This run uses the IHP SG13G2 PDK with a modified .lib file. The gates' delay, capacitance and power values were changed, so the results differ from those of the original IHP SG13G2. The other PDK files (.lef, .gds, wire RC) are unchanged.

<file path="config.mk">
export PLATFORM = ihp-sg13g2
export DESIGN_NAME = uart_rx_fsm
export DESIGN_NICKNAME = d
export VERILOG_FILES = /design/src/rtl/uart_rx_pkg.sv /design/src/rtl/uart_rx_data_sampling.sv /design/src/rtl/uart_rx_fsm.sv
export SDC_FILE = /design/constraint.sdc
export NUM_CORES = 1
export LEC_CHECK = 0
export BUFFER_PORTS_ARGS = -buffer_cell sg13g2_buf_2
export CORE_ASPECT_RATIO = 0.8
export CORE_MARGIN = 25
export CORE_UTILIZATION = 45
export CTS_CLUSTER_SIZE = 8
export DETAILED_ROUTE_END_ITERATION = 10
export LIB_FILES = /design/modified/sg13g2_stdcell_typ_1p20V_25C.lib
export PLACE_DENSITY = 0.67
export REMOVE_ABC_BUFFERS = 1
export SLEW_MARGIN = 20
export SYNTH_ARGS = -nofsm -noshare
export SYNTH_HDL_FRONTEND = slang
export SYNTH_HIERARCHICAL = 1
export SYNTH_SLANG_ARGS = --single-unit
</file>
<file path="constraint.sdc">
create_clock -name Clk -period 2 [get_ports Clk]
set_input_delay 0.4 -clock Clk [delete_from_list [all_inputs] [get_ports Clk]]
set_output_delay 0.4 -clock Clk [all_outputs]
set_load 0.03 [all_outputs]
</file>
<file path="src/rtl/uart_rx_pkg.sv">
// uart_rx_pkg: shared states, frame constants and sample-point helper for the UART receiver.
package uart_rx_pkg;
  typedef enum logic [2:0] {IDLE, START, DATA, PARITY, STOP} state_t;
  localparam logic PARITY_EVEN = 1'b0;
  localparam logic PARITY_ODD = 1'b1;
  localparam int DATA_WIDTH = 8;
  localparam int SAMPLE_OFS0 = -2;
  localparam int SAMPLE_OFS1 = -1;
  localparam int SAMPLE_OFS2 = 0;
  localparam int DP_OFS = 1;
  function automatic logic [2:0] edge_at(input logic [3:0] prescale, input int ofs);
    return 3'(int'(prescale >> 1) + ofs);
  endfunction
endpackage

</file>
<file path="src/rtl/uart_rx_data_sampling.sv">
// uart_rx_data_sampling: three oversamples around mid-bit, majority registered on the last tap.
module uart_rx_data_sampling
  import uart_rx_pkg::*;
(
  input  logic       Clk,
  input  logic       Rst,
  input  logic       RX_IN,
  input  logic [3:0] Prescale,
  input  logic [2:0] Edge_count,
  input  logic       Enable,
  output logic       sampled_bit
);
  logic [1:0] r_taps;
  logic       w_s0, w_s1, w_s2;
  assign w_s0 = Enable && (Edge_count == edge_at(Prescale, SAMPLE_OFS0));
  assign w_s1 = Enable && (Edge_count == edge_at(Prescale, SAMPLE_OFS1));
  assign w_s2 = Enable && (Edge_count == edge_at(Prescale, SAMPLE_OFS2));
  // third tap votes straight from the line so the result is ready at the decision point
  always_ff @(posedge Clk or negedge Rst) begin
    if (!Rst) begin
      r_taps      <= '0;
      sampled_bit <= 1'b0;
    end else begin
      if (w_s0) r_taps[0] <= RX_IN;
      if (w_s1) r_taps[1] <= RX_IN;
      if (w_s2) sampled_bit <= (r_taps[0] & r_taps[1]) | (r_taps[0] & RX_IN) | (r_taps[1] & RX_IN);
    end
  end
endmodule

</file>
<file path="src/rtl/uart_rx_fsm.sv">
// uart_rx_fsm: UART receive controller; frames start/data/parity/stop and checks the byte.
module uart_rx_fsm
  import uart_rx_pkg::*;
(
  input  logic                  Clk,
  input  logic                  Rst,
  input  logic                  RX_IN,
  input  logic [3:0]            Prescale,
  input  logic                  Parity_EN,
  input  logic                  Parity_TYP,
  input  logic [2:0]            Edge_count,
  input  logic [3:0]            Bit_count,
  output logic                  Enable,
  output logic [DATA_WIDTH-1:0] P_DATA,
  output logic                  Data_Valid,
  output logic                  Parity_Error,
  output logic                  Stop_Error
);
  state_t                r_state, w_next;
  logic [DATA_WIDTH-1:0] r_shift;
  logic                  w_sampled, w_dp, w_eb;
  assign Enable = (r_state != IDLE);
  assign w_dp   = (Edge_count == edge_at(Prescale, DP_OFS));
  assign w_eb   = (Edge_count == 3'(Prescale - 4'd1));
  uart_rx_data_sampling u_sampling (
    .Clk        (Clk),
    .Rst        (Rst),
    .RX_IN      (RX_IN),
    .Prescale   (Prescale),
    .Edge_count (Edge_count),
    .Enable     (Enable),
    .sampled_bit(w_sampled)
  );
  always_ff @(posedge Clk or negedge Rst) begin
    if (!Rst) r_state <= IDLE;
    else      r_state <= w_next;
  end
  always_comb begin
    w_next = r_state;
    case (r_state)
      IDLE:    w_next = RX_IN ? IDLE : START;
      START:   w_next = !w_eb ? START : (w_sampled ? IDLE : DATA);
      DATA:    w_next = (w_eb && Bit_count == 4'd8) ? (Parity_EN ? PARITY : STOP) : DATA;
      PARITY:  w_next = w_eb ? STOP : PARITY;
      STOP:    w_next = w_eb ? IDLE : STOP;
      default: w_next = IDLE;
    endcase
  end
  // with Prescale=4 the decision point coincides with end of bit, so the stop check reads the vote directly
  always_ff @(posedge Clk or negedge Rst) begin
    if (!Rst) begin
      r_shift      <= '0;
      P_DATA       <= '0;
      Data_Valid   <= 1'b0;
      Parity_Error <= 1'b0;
      Stop_Error   <= 1'b0;
    end else begin
      Data_Valid <= 1'b0;
      if (r_state == IDLE && !RX_IN) begin
        Parity_Error <= 1'b0;
        Stop_Error   <= 1'b0;
      end
      if (r_state == DATA && w_dp) r_shift <= {w_sampled, r_shift[DATA_WIDTH-1:1]};
      if (r_state == PARITY && w_dp) Parity_Error <= w_sampled ^ (^r_shift) ^ (Parity_TYP == PARITY_ODD);
      if (r_state == STOP && w_dp) Stop_Error <= ~w_sampled;
      if (r_state == STOP && w_eb && w_sampled && !Parity_Error) begin
        P_DATA     <= r_shift;
        Data_Valid <= 1'b1;
      end
    end
  end
endmodule
</file>
<file path="ihp-sg13g2_excerpts/config.mk">
# From ihp-sg13g2/config.mk (excerpt)
# The design's config.mk overrides what is set with ?=.
export DONT_USE_CELLS += \
sg13g2_lgcp_1 \
sg13g2_sighold \
sg13g2_slgcp_1 \
sg13g2_dfrbp_2
export CORE_MARGIN ?= 17.5
export PLACE_DENSITY ?= 0.65
export MIN_ROUTING_LAYER    ?= Metal2
export MAX_ROUTING_LAYER    ?= Metal5
</file>
<file path="ihp-sg13g2_excerpts/tech.lef">
# From ihp-sg13g2/lef/sg13g2_tech.lef (excerpt)
LAYER Metal1
  TYPE ROUTING ;
  DIRECTION HORIZONTAL ;
  PITCH 0.42 ;
  WIDTH 0.16 ;
END Metal1
LAYER Metal2
  TYPE ROUTING ;
  DIRECTION VERTICAL ;
  PITCH 0.48 ;
  WIDTH 0.20 ;
END Metal2
LAYER Metal3
  TYPE ROUTING ;
  DIRECTION HORIZONTAL ;
  PITCH 0.42 ;
  WIDTH 0.20 ;
END Metal3
LAYER Metal4
  TYPE ROUTING ;
  DIRECTION VERTICAL ;
  PITCH 0.48 ;
  WIDTH 0.20 ;
END Metal4
LAYER Metal5
  TYPE ROUTING ;
  DIRECTION HORIZONTAL ;
  PITCH 0.42 ;
  WIDTH 0.20 ;
END Metal5
# From ihp-sg13g2/lef/sg13g2_stdcell.lef (excerpt)
SITE CoreSite
  CLASS CORE ;
  SIZE 0.48 BY 3.78 ;
END CoreSite
</file>
<file path="ihp-sg13g2_excerpts/setRC.tcl">
# From ihp-sg13g2/setRC.tcl (excerpt)
# kohm/um and pF/um, for estimates until the routed wires are extracted.
set_layer_rc -layer Metal2 -resistance 2.53519E-03 -capacitance 1.69121E-04
set_layer_rc -layer Metal3 -resistance 1.54329E-03 -capacitance 1.82832E-04
set_layer_rc -layer Metal4 -resistance 6.31424E-04 -capacitance 1.66454E-04
set_layer_rc -layer Metal5 -resistance 6.84051E-04 -capacitance 8.57431E-05
set_wire_rc -signal -resistance 2.07259E-03 -capacitance 1.73072E-04
set_wire_rc -clock -resistance 2.48603E-03 -capacitance 1.44812E-04
</file>
<file path="ihp-sg13g2_excerpts/modified/cells.lib">
/* modified .lib (not the original values) */
/* Excerpt of the modified library that the flow read. It holds, for a selection of cell families,
   the type with the most total area after synthesis. Some cells of the worst setup path after
   layout are included. Delay tables are given for some arcs of that path, cut to the rows and
   columns near its slews and loads. Further tables are examples, with their first few index points
   only. Everything else is left out. */
/* /design/modified/sg13g2_stdcell_typ_1p20V_25C.lib (modified) */
library (sg13g2_stdcell_typ_1p20V_25C) {
  delay_model : table_lookup;
  capacitive_load_unit (1,pf);
  leakage_power_unit : "1pW";
  time_unit : "1ns";
  voltage_unit : "1V";
  input_threshold_pct_fall : 50;
  input_threshold_pct_rise : 50;
  nom_voltage : 1.2;
  output_threshold_pct_fall : 50;
  output_threshold_pct_rise : 50;
  slew_lower_threshold_pct_fall : 20;
  slew_lower_threshold_pct_rise : 20;
  slew_upper_threshold_pct_fall : 80;
  slew_upper_threshold_pct_rise : 80;
  power_lut_template (POWER_7x7ds1) {
    variable_1 : input_transition_time;
    variable_2 : total_output_net_capacitance;
  }
  lu_table_template (TIMING_DELAY_7x7ds1) {
    variable_1 : input_net_transition;
    variable_2 : total_output_net_capacitance;
  }
  power_lut_template (passive_POWER_7x1ds1) {
    variable_1 : input_transition_time;
  }
  cell (sg13g2_a21oi_1) {
    area : 9.072;
    cell_leakage_power : 138.517;
    pin (Y) {
      direction : "output";
      function : "!((A1*A2)+B1)";
      timing () {
        related_pin : "A1";
        timing_sense : negative_unate;
        timing_type : combinational;
        cell_rise (TIMING_DELAY_7x7ds1) {
          index_1 ("0.0186, 0.0966, 0.174");
          index_2 ("0.001, 0.0234");
          values ( \
            "0.0572304, 0.218018", \
            "0.0886303, 0.257618", \
            "0.105819, 0.290911" \
          );
        }
      }
    }
    pin (A1) {
      direction : "input";
      capacitance : 0.00298378;
      rise_capacitance : 0.00295606;
      fall_capacitance : 0.0030115;
    }
    pin (A2) {
      direction : "input";
      capacitance : 0.003019;
      rise_capacitance : 0.00306486;
      fall_capacitance : 0.00297313;
    }
    pin (B1) {
      direction : "input";
      capacitance : 0.00284951;
      rise_capacitance : 0.00291931;
      fall_capacitance : 0.00277971;
    }
  }
  cell (sg13g2_and2_1) {
    area : 9.072;
    cell_leakage_power : 217.424;
    pin (X) {
      direction : "output";
      function : "(A*B)";
      timing () {
        related_pin : "A";
        timing_sense : positive_unate;
        timing_type : combinational;
        cell_rise (TIMING_DELAY_7x7ds1) {
          index_1 ("0.0186, 0.0966, 0.174");
          index_2 ("0.001, 0.0234");
          values ( \
            "0.0444193, 0.0905049", \
            "0.0659864, 0.112724", \
            "0.0801394, 0.127431" \
          );
        }
      }
    }
    pin (A) {
      direction : "input";
      capacitance : 0.00183064;
      rise_capacitance : 0.00183195;
      fall_capacitance : 0.00182933;
    }
    pin (B) {
      direction : "input";
      capacitance : 0.00182601;
      rise_capacitance : 0.00186444;
      fall_capacitance : 0.00178757;
    }
  }
  cell (sg13g2_buf_2) {
    area : 9.072;
    pin (X) {
      direction : "output";
      function : "A";
      timing () {
        related_pin : "A";
        timing_sense : positive_unate;
        timing_type : combinational;
        cell_fall (TIMING_DELAY_7x7ds1) {
          index_1 ("0.0186, 0.0966, 0.174, 0.3294");
          index_2 ("0.001, 0.0468");
          values ( \
            "0.0702049, 0.140953", \
            "0.111928, 0.184171", \
            "0.139359, 0.213793", \
            "0.178059, 0.257965" \
          );
        }
      }
    }
    pin (A) {
      direction : "input";
      capacitance : 0.00206922;
      rise_capacitance : 0.00210377;
      fall_capacitance : 0.00203466;
    }
  }
  cell (sg13g2_buf_8) {
    area : 23.5872;
    cell_leakage_power : 1170.65;
    pin (X) {
      direction : "output";
      function : "A";
    }
    pin (A) {
      direction : "input";
      capacitance : 0.00676697;
      rise_capacitance : 0.00687999;
      fall_capacitance : 0.00665395;
    }
  }
  cell (sg13g2_dfrbpq_1) {
    area : 48.9888;
    cell_leakage_power : 612.619;
    pin (Q) {
      direction : "output";
      function : "IQ";
      timing () {
        related_pin : "CLK";
        timing_sense : non_unate;
        timing_type : rising_edge;
        cell_fall (TIMING_DELAY_7x7ds1) {
          index_1 ("0.0186, 0.0966, 0.174");
          index_2 ("0.0234, 0.039, 0.0648");
          values ( \
            "0.250942, 0.292477, 0.361031", \
            "0.296224, 0.337924, 0.406441", \
            "0.326528, 0.368183, 0.436679" \
          );
        }
      }
    }
    pin (CLK) {
      direction : "input";
      capacitance : 0.00276968;
      rise_capacitance : 0.00296935;
      fall_capacitance : 0.00253673;
      internal_power () {
        rise_power (passive_POWER_7x1ds1) {
          index_1 ("0.0186, 0.0966");
          values ( \
            "0.00994212, 0.00959445" \
          );
        }
      }
    }
    pin (D) {
      direction : "input";
      capacitance : 0.00141962;
      rise_capacitance : 0.00140953;
      fall_capacitance : 0.00142972;
    }
    pin (RESET_B) {
      direction : "input";
      capacitance : 0.00508666;
      rise_capacitance : 0.00509659;
      fall_capacitance : 0.00507838;
    }
    ff (IQ,IQN) {
      clear : "RESET_B'";
      clocked_on : "CLK";
      next_state : "D";
    }
  }
  cell (sg13g2_inv_1) {
    area : 5.4432;
    cell_leakage_power : 80.0141;
    pin (Y) {
      direction : "output";
      function : "!(A)";
      timing () {
        related_pin : "A";
        timing_sense : negative_unate;
        timing_type : combinational;
        cell_rise (TIMING_DELAY_7x7ds1) {
          index_1 ("0.0186, 0.0966, 0.174");
          index_2 ("0.001, 0.0234, 0.039");
          values ( \
            "0.0240607, 0.0993294, 0.14992", \
            "0.0466051, 0.149033, 0.20164", \
            "0.0578674, 0.188405, 0.247147" \
          );
        }
      }
    }
    pin (A) {
      direction : "input";
      capacitance : 0.0029248;
      rise_capacitance : 0.00297758;
      fall_capacitance : 0.00287202;
    }
  }
  cell (sg13g2_mux2_1) {
    area : 18.144;
    cell_leakage_power : 325.167;
    pin (X) {
      direction : "output";
      function : "(!S*A0)+(S*A1)";
      timing () {
        related_pin : "A0";
        timing_sense : positive_unate;
        timing_type : combinational;
        cell_rise (TIMING_DELAY_7x7ds1) {
          index_1 ("0.0186, 0.0966, 0.174");
          index_2 ("0.001, 0.0234");
          values ( \
            "0.0715415, 0.135491", \
            "0.103701, 0.167952", \
            "0.125585, 0.190644" \
          );
        }
      }
      internal_power () {
        related_pin : "S";
        rise_power (POWER_7x7ds1) {
          index_1 ("0.0186, 0.0966, 0.174");
          index_2 ("0.001, 0.0234");
          values ( \
            "0.00544606, 0.00567442", \
            "0.00539126, 0.00560804", \
            "0.00537254, 0.00554684" \
          );
        }
      }
    }
    pin (A0) {
      direction : "input";
      capacitance : 0.0025303;
      rise_capacitance : 0.00256894;
      fall_capacitance : 0.00249165;
    }
    pin (A1) {
      direction : "input";
      capacitance : 0.002625;
      rise_capacitance : 0.00266348;
      fall_capacitance : 0.00258651;
    }
    pin (S) {
      direction : "input";
      capacitance : 0.00459578;
      rise_capacitance : 0.0046379;
      fall_capacitance : 0.00455367;
    }
  }
  cell (sg13g2_nand2_1) {
    area : 7.2576;
    pin (Y) {
      direction : "output";
      function : "!(A*B)";
      timing () {
        related_pin : "B";
        timing_sense : negative_unate;
        timing_type : combinational;
        cell_fall (TIMING_DELAY_7x7ds1) {
          index_1 ("0.0966, 0.174, 0.3294, 0.6408");
          index_2 ("0.001, 0.0234");
          values ( \
            "0.0704394, 0.194771", \
            "0.087286, 0.231704", \
            "0.108953, 0.292151", \
            "0.137735, 0.386208" \
          );
        }
      }
    }
    pin (A) {
      direction : "input";
      capacitance : 0.00216445;
      rise_capacitance : 0.00219573;
      fall_capacitance : 0.00213317;
    }
    pin (B) {
      direction : "input";
      capacitance : 0.00223359;
      rise_capacitance : 0.00232202;
      fall_capacitance : 0.00214515;
    }
  }
  cell (sg13g2_nand3_1) {
    area : 9.072;
    cell_leakage_power : 99.3907;
    pin (Y) {
      direction : "output";
      function : "!(A*B*C)";
    }
    pin (A) {
      direction : "input";
      capacitance : 0.00215983;
      rise_capacitance : 0.0021868;
      fall_capacitance : 0.00213285;
    }
    pin (B) {
      direction : "input";
      capacitance : 0.00225712;
      rise_capacitance : 0.00233618;
      fall_capacitance : 0.00217805;
    }
    pin (C) {
      direction : "input";
      capacitance : 0.00223438;
      rise_capacitance : 0.00232519;
      fall_capacitance : 0.00214357;
    }
  }
  cell (sg13g2_nor2_1) {
    area : 7.2576;
    pin (Y) {
      direction : "output";
      function : "!(A+B)";
      timing () {
        related_pin : "B";
        timing_sense : negative_unate;
        timing_type : combinational;
        cell_rise (TIMING_DELAY_7x7ds1) {
          index_1 ("0.0966, 0.174, 0.3294");
          index_2 ("0.001, 0.0234");
          values ( \
            "0.067066, 0.233666", \
            "0.0812753, 0.271916", \
            "0.100667, 0.339096" \
          );
        }
      }
    }
    pin (A) {
      direction : "input";
      capacitance : 0.00279743;
      rise_capacitance : 0.00277121;
      fall_capacitance : 0.00282365;
    }
    pin (B) {
      direction : "input";
      capacitance : 0.00268554;
      rise_capacitance : 0.00275335;
      fall_capacitance : 0.00261771;
    }
  }
  cell (sg13g2_nor2b_1) {
    area : 9.072;
    cell_leakage_power : 158.915;
    pin (Y) {
      direction : "output";
      function : "!(A+!B_N)";
    }
    pin (A) {
      direction : "input";
      capacitance : 0.0026896;
      rise_capacitance : 0.00275759;
      fall_capacitance : 0.00262161;
    }
    pin (B_N) {
      direction : "input";
      capacitance : 0.00208466;
      rise_capacitance : 0.00211244;
      fall_capacitance : 0.00205688;
    }
  }
  cell (sg13g2_o21ai_1) {
    area : 9.072;
    cell_leakage_power : 189.96;
    pin (Y) {
      direction : "output";
      function : "!((A1+A2)*B1)";
      timing () {
        related_pin : "A1";
        timing_sense : negative_unate;
        timing_type : combinational;
        cell_rise (TIMING_DELAY_7x7ds1) {
          index_1 ("0.0186, 0.0966, 0.174");
          index_2 ("0.001, 0.0234, 0.039");
          values ( \
            "0.0534732, 0.178902, 0.264787", \
            "0.0762786, 0.204826, 0.290938", \
            "0.0911072, 0.227012, 0.313439" \
          );
        }
      }
    }
    pin (A1) {
      direction : "input";
      capacitance : 0.00313554;
      rise_capacitance : 0.00322169;
      fall_capacitance : 0.0030494;
    }
    pin (A2) {
      direction : "input";
      capacitance : 0.00310676;
      rise_capacitance : 0.00328061;
      fall_capacitance : 0.0029329;
    }
    pin (B1) {
      direction : "input";
      capacitance : 0.00298496;
      rise_capacitance : 0.00306865;
      fall_capacitance : 0.00290127;
    }
  }
  cell (sg13g2_or2_2) {
    area : 10.8864;
    cell_leakage_power : 263.947;
    pin (X) {
      direction : "output";
      function : "(A+B)";
      timing () {
        related_pin : "A";
        timing_sense : positive_unate;
        timing_type : combinational;
        cell_rise (TIMING_DELAY_7x7ds1) {
          index_1 ("0.0186, 0.0966, 0.174");
          index_2 ("0.001, 0.0468, 0.078");
          values ( \
            "0.0519304, 0.107786, 0.141836", \
            "0.0843352, 0.14079, 0.174827", \
            "0.106472, 0.164598, 0.198579" \
          );
        }
      }
    }
    pin (A) {
      direction : "input";
      capacitance : 0.00191575;
      rise_capacitance : 0.00190661;
      fall_capacitance : 0.0019249;
    }
    pin (B) {
      direction : "input";
      capacitance : 0.00178123;
      rise_capacitance : 0.0018221;
      fall_capacitance : 0.00174035;
    }
  }
  cell (sg13g2_xnor2_1) {
    area : 14.5152;
    cell_leakage_power : 194.767;
    pin (Y) {
      direction : "output";
      function : "!(A^B)";
      timing () {
        related_pin : "A";
        timing_sense : non_unate;
        timing_type : combinational;
        cell_rise (TIMING_DELAY_7x7ds1) {
          index_1 ("0.0186, 0.0966");
          index_2 ("0.001, 0.0234");
          values ( \
            "0.0549401, 0.188279", \
            "0.0827572, 0.220769" \
          );
        }
      }
      internal_power () {
        related_pin : "B";
        rise_power (POWER_7x7ds1) {
          index_1 ("0.0186, 0.0966, 0.174");
          index_2 ("0.001, 0.0234");
          values ( \
            "0.00469325, 0.00467374", \
            "0.00449431, 0.00458732", \
            "0.0044976, 0.00459555" \
          );
        }
      }
    }
    pin (A) {
      direction : "input";
      capacitance : 0.00483474;
      rise_capacitance : 0.00486328;
      fall_capacitance : 0.0048062;
    }
    pin (B) {
      direction : "input";
      capacitance : 0.00437595;
      rise_capacitance : 0.00439426;
      fall_capacitance : 0.00435763;
    }
  }
}
</file>
# results with the modified .lib
Use of the excerpt's cells after synthesis
cells by type
  cell type         number  area (um^2)
  dfrbpq_1          25      1,224.7
  mux2_1            22      399.2
  xnor2_1           12      174.2
  nor2b_1           8       72.6
  a21oi_1           6       54.4
  nand3_1           5       45.4
  nor2_1            6       43.5
  inv_1             7       38.1
  o21ai_1           4       36.3
  buf_8             1       23.6
  nand2_1           3       21.8
  and2_1            2       18.1
  buf_2             2       18.1
  or2_2             1       10.9
  other types (14)  28      353.8
  total             132     2,534.7

Worst setup path after layout, arc by arc
With extracted wires. A load is pins plus wire; the timer also models wire resistance, so a delay can differ from the table's value at that load.

start of the path
  kind = reg-to-output
  clock arrival at the launching flip-flop = 0.2142 ns

arcs
  cell type  pins      edge in and out  input wire delay (ns)  slew at the input (ns)  load capacitance (pF)  arc delay (ns)  arrival at the output (ns)
  dfrbpq_1   CLK to Q  rise to fall     0.0000                 0.0499                  0.0300                 0.2865          0.5007
  nor2_1     B to Y    fall to rise     0.0004                 0.1170                  0.0154                 0.1819          0.6829
  nand2_1    B to Y    rise to fall     0.0002                 0.1748                  0.0192                 0.2048          0.8880
  buf_2      A to X    fall to fall     0.0004                 0.1622                  0.0333                 0.1871          1.0754

end of the path
  data arrival time = 1.0760 ns
  required time = 1.6000 ns
  setup slack = 0.5240 ns

# results with the modified .lib
==> impl_results.md <==
- Run status: finished, final reports clean
- DP HPWL: 3.48 mm
- Gr ovfl total: 0
- Reg2Reg Setup Slack: 0.62 ns
- N_diodes: 0
- Register area share after synthesis: 48.3%
- Worst r2r src: r_state[0]
- First-pass GRT wire length: 6.75 mm
- Clock Skew: 0.00292 ns
- Max Clk Rate: 678 MHz
- Crit path launch: r_state[0]
- Biggest area consumer among synthesized cells: dfrbpq_1
- DR pass1 iterations: 4
- Worst IR Drop VDD: 0.00178 V
- Initial antenna violation count: 0
- Pwr per Cell Area: 389 nW/um2
- Initial core utilization: 47.5%
- HP Class: flip-flop to flip-flop
- Die height: 117 um
- Final wirelength: 4.31 mm
- Cells after synthesis: 132
- # rows: 17
- CP max stage cell: dfrbpq_1
- Post-route clock period utilization: 73.8%
- Top cells by instance count after synthesis: dfrbpq_1, mux2_1, xnor2_1
- Max-fanout violation count: 0
- Busiest grt layer: Metal2
- Fillcell total: 310
- Ys flop type: dfrbpq_1
- Final hold violations: 0
- DIE AREA: 15700 um2
- Critical path class: flip-flop to output port
- Iter 0 DRT Violations: 111
- Setup violators final: 0
- Cell area after layout: 2860 um2
- Hold slack: 0.358 ns
- Synth Cell Area: 2530 um2
- Die X: 134 um
- Average wire per standard cell: 25.5 um
- Tot Pwr: 1110 uW
- TNS Setup: 0 ns
- Metal2 Use GR: 9.61%
- Bufs on Longest Clock Path: 2
- Crit path launch type: flip-flop
- Hold Buf Count CTS: 0
- YS warnings: 4
- CP endpoint kind: output port
- Port bufs: 27
- Drc violations: 0
- Dpl ws: 0.329 ns
- CTS tree: done
- Max FO, Critical Path: 8
- Largest net degree at the start of global routing: 9
- Crit path arrival time: 1.08 ns
- Max-cap viol count: 0
- RSZ-0062 raised after global routing: no
- Final WS setup: 0.524 ns
- Worst-margin pin slew: 0.280 ns
- Area Growth Syn to Fin: 12.7%
- Worst EP required: 1.60 ns
- Top-count cell post-synth: dfrbpq_1
- Final slew viol count: 0
- DR vias: 1036
- Reg clk slew, reported paths: 0.05 ns
- Post-CTS Setup Inserts: 0
- Share of layout cells above drive strength 1: 22.5%
- Clock Sinks: 25
- FF-to-FF path depth: 5
- Global-route Metal4 utilization: 0%
- Leak pwr: 0.211 uW
- Seq cells post-synth: 25
- Post-route minimum period: 1.48 ns
- Reg2reg end: P_DATA[4]
- Worst-Skew Late Latency: 0.22 ns
- Core Box Area: 5340 um2
- Vias/cell: 6.13
- Synth top area share: 48.3%
- Post-DP Area: 2770 um2
- H-tree Lvls: 2
- Count of cell types in the netlist: 28
- Crit-path cells: nor2_1, nand2_1, buf_2
- IO Count: 28
- Avg Inst Size Synth: 19.2 um2
- Well-Tap Cells: 0
- Num CTS Buffers: 5
- Root buffer cell: buf_4
- GRT Util Overall: 3.86%
- Worst setup path end: Enable
- Slew Limit Headroom: 88.8%
- Max incr delay on CP: 0.29 ns
- Synth top area cells: dfrbpq_1, mux2_1, xnor2_1
- Nets: 184
- Vias in the first global route: 1069
- RD Place Congestion: 0.503
- # resized after CTS: 0
- Metal3 usage: 6.18%
- Post-route ant nets: 0
[how the worst min path moves through the flow]
stage / start / to / slack [ns] / cells after the start
after floorplan: r_state[2] / r_state[1] / 0.34 / 1
after global placement: P_DATA[2] / P_DATA[2] / 0.34 / 1
after detailed placement: P_DATA[4] / P_DATA[4] / 0.34 / 1
after CTS: P_DATA[4] / P_DATA[4] / 0.36 / 1
after global routing: P_DATA[7] / P_DATA[7] / 0.38 / 1
final: P_DATA[1] / P_DATA[1] / 0.36 / 1
[report_power, final]
group / internal, uW / switching [uW]
clock network: 62.6 / 101
registers: 692 / 50.4
logic: 85.9 / 119
[logic make-up (layout without fill, tap and decap cells)]
| family | after synthesis | in the layout | synth area share (%) |
|---|---|---|---|
| AND/OR/NAND/NOR | 41 | 41 | 15.4 |
| XOR/XNOR | 15 | 15 | 8.59 |
| AO/OA/AOI/OAI | 16 | 16 | 6.66 |
| flip-flops | 25 | 25 | 48.3 |
| multiplexers | 24 | 24 | 17.3 |
| buffers and inverters | 11 | 48 | 3.72 |
[per-stage QoR]
stage                     std cells  util [%]
after floorplan                 128         -
after global placement          161      51.9
after detailed placement        161      51.9
after CTS                       169      53.5
after global routing            169      53.5
final                           169      53.5
[layout by cell type (no fill, tap or decap), drive strengths merged]
cell    count
buf        38
dfrbpq     25
mux2       24
xnor2      12
inv        10
nor2b       8
nor2        7
a21oi       7
nand3       5
nand2b      4
o21ai       4
nand4       4
nand2       3
xor2        3
a21o        3
nor4        3
nand3b      2
nor3        2
and2        2
or2         1
a22oi       1
a221oi      1
[layout make-up]
type	instances	area, um2	share of cell area (%)
Clock buffer	5	72.6	2.54
Clock inverter	3	16.3	0.572
Inverter	7	38.1	1.33
Multi-Input combinational cell	96	1220	42.6
Sequential cell	25	1220	42.9
Timing Repair Buffer	33	288	10.1
[per-layer routing]
layer / part of all wire (%) / vias to the layer above / wire length [um]
Metal1: - / 553 / -
Metal2: 54 / 466 / 2330
Metal3: 44 / 17 / 1900
Metal4: 1.8 / 0 / 78
Metal5: 0 / - / 0
[worst max-delay path: cells and delay by family (launching register included)]
kind	cells	cell delay, ns
simple gates	2	0.38
flops	1	0.29
buf+inv	1	0.19
[sequential cells by signal, indices dropped and copies added (netlist names)]
name,flops
P_DATA,8
r_shift,8
r_state,3
u_sampling/r_taps,2
Data_Valid,1
Parity_Error,1
Stop_Error,1
u_sampling/sampled_bit,1
(Power assumes the default switching activity.)
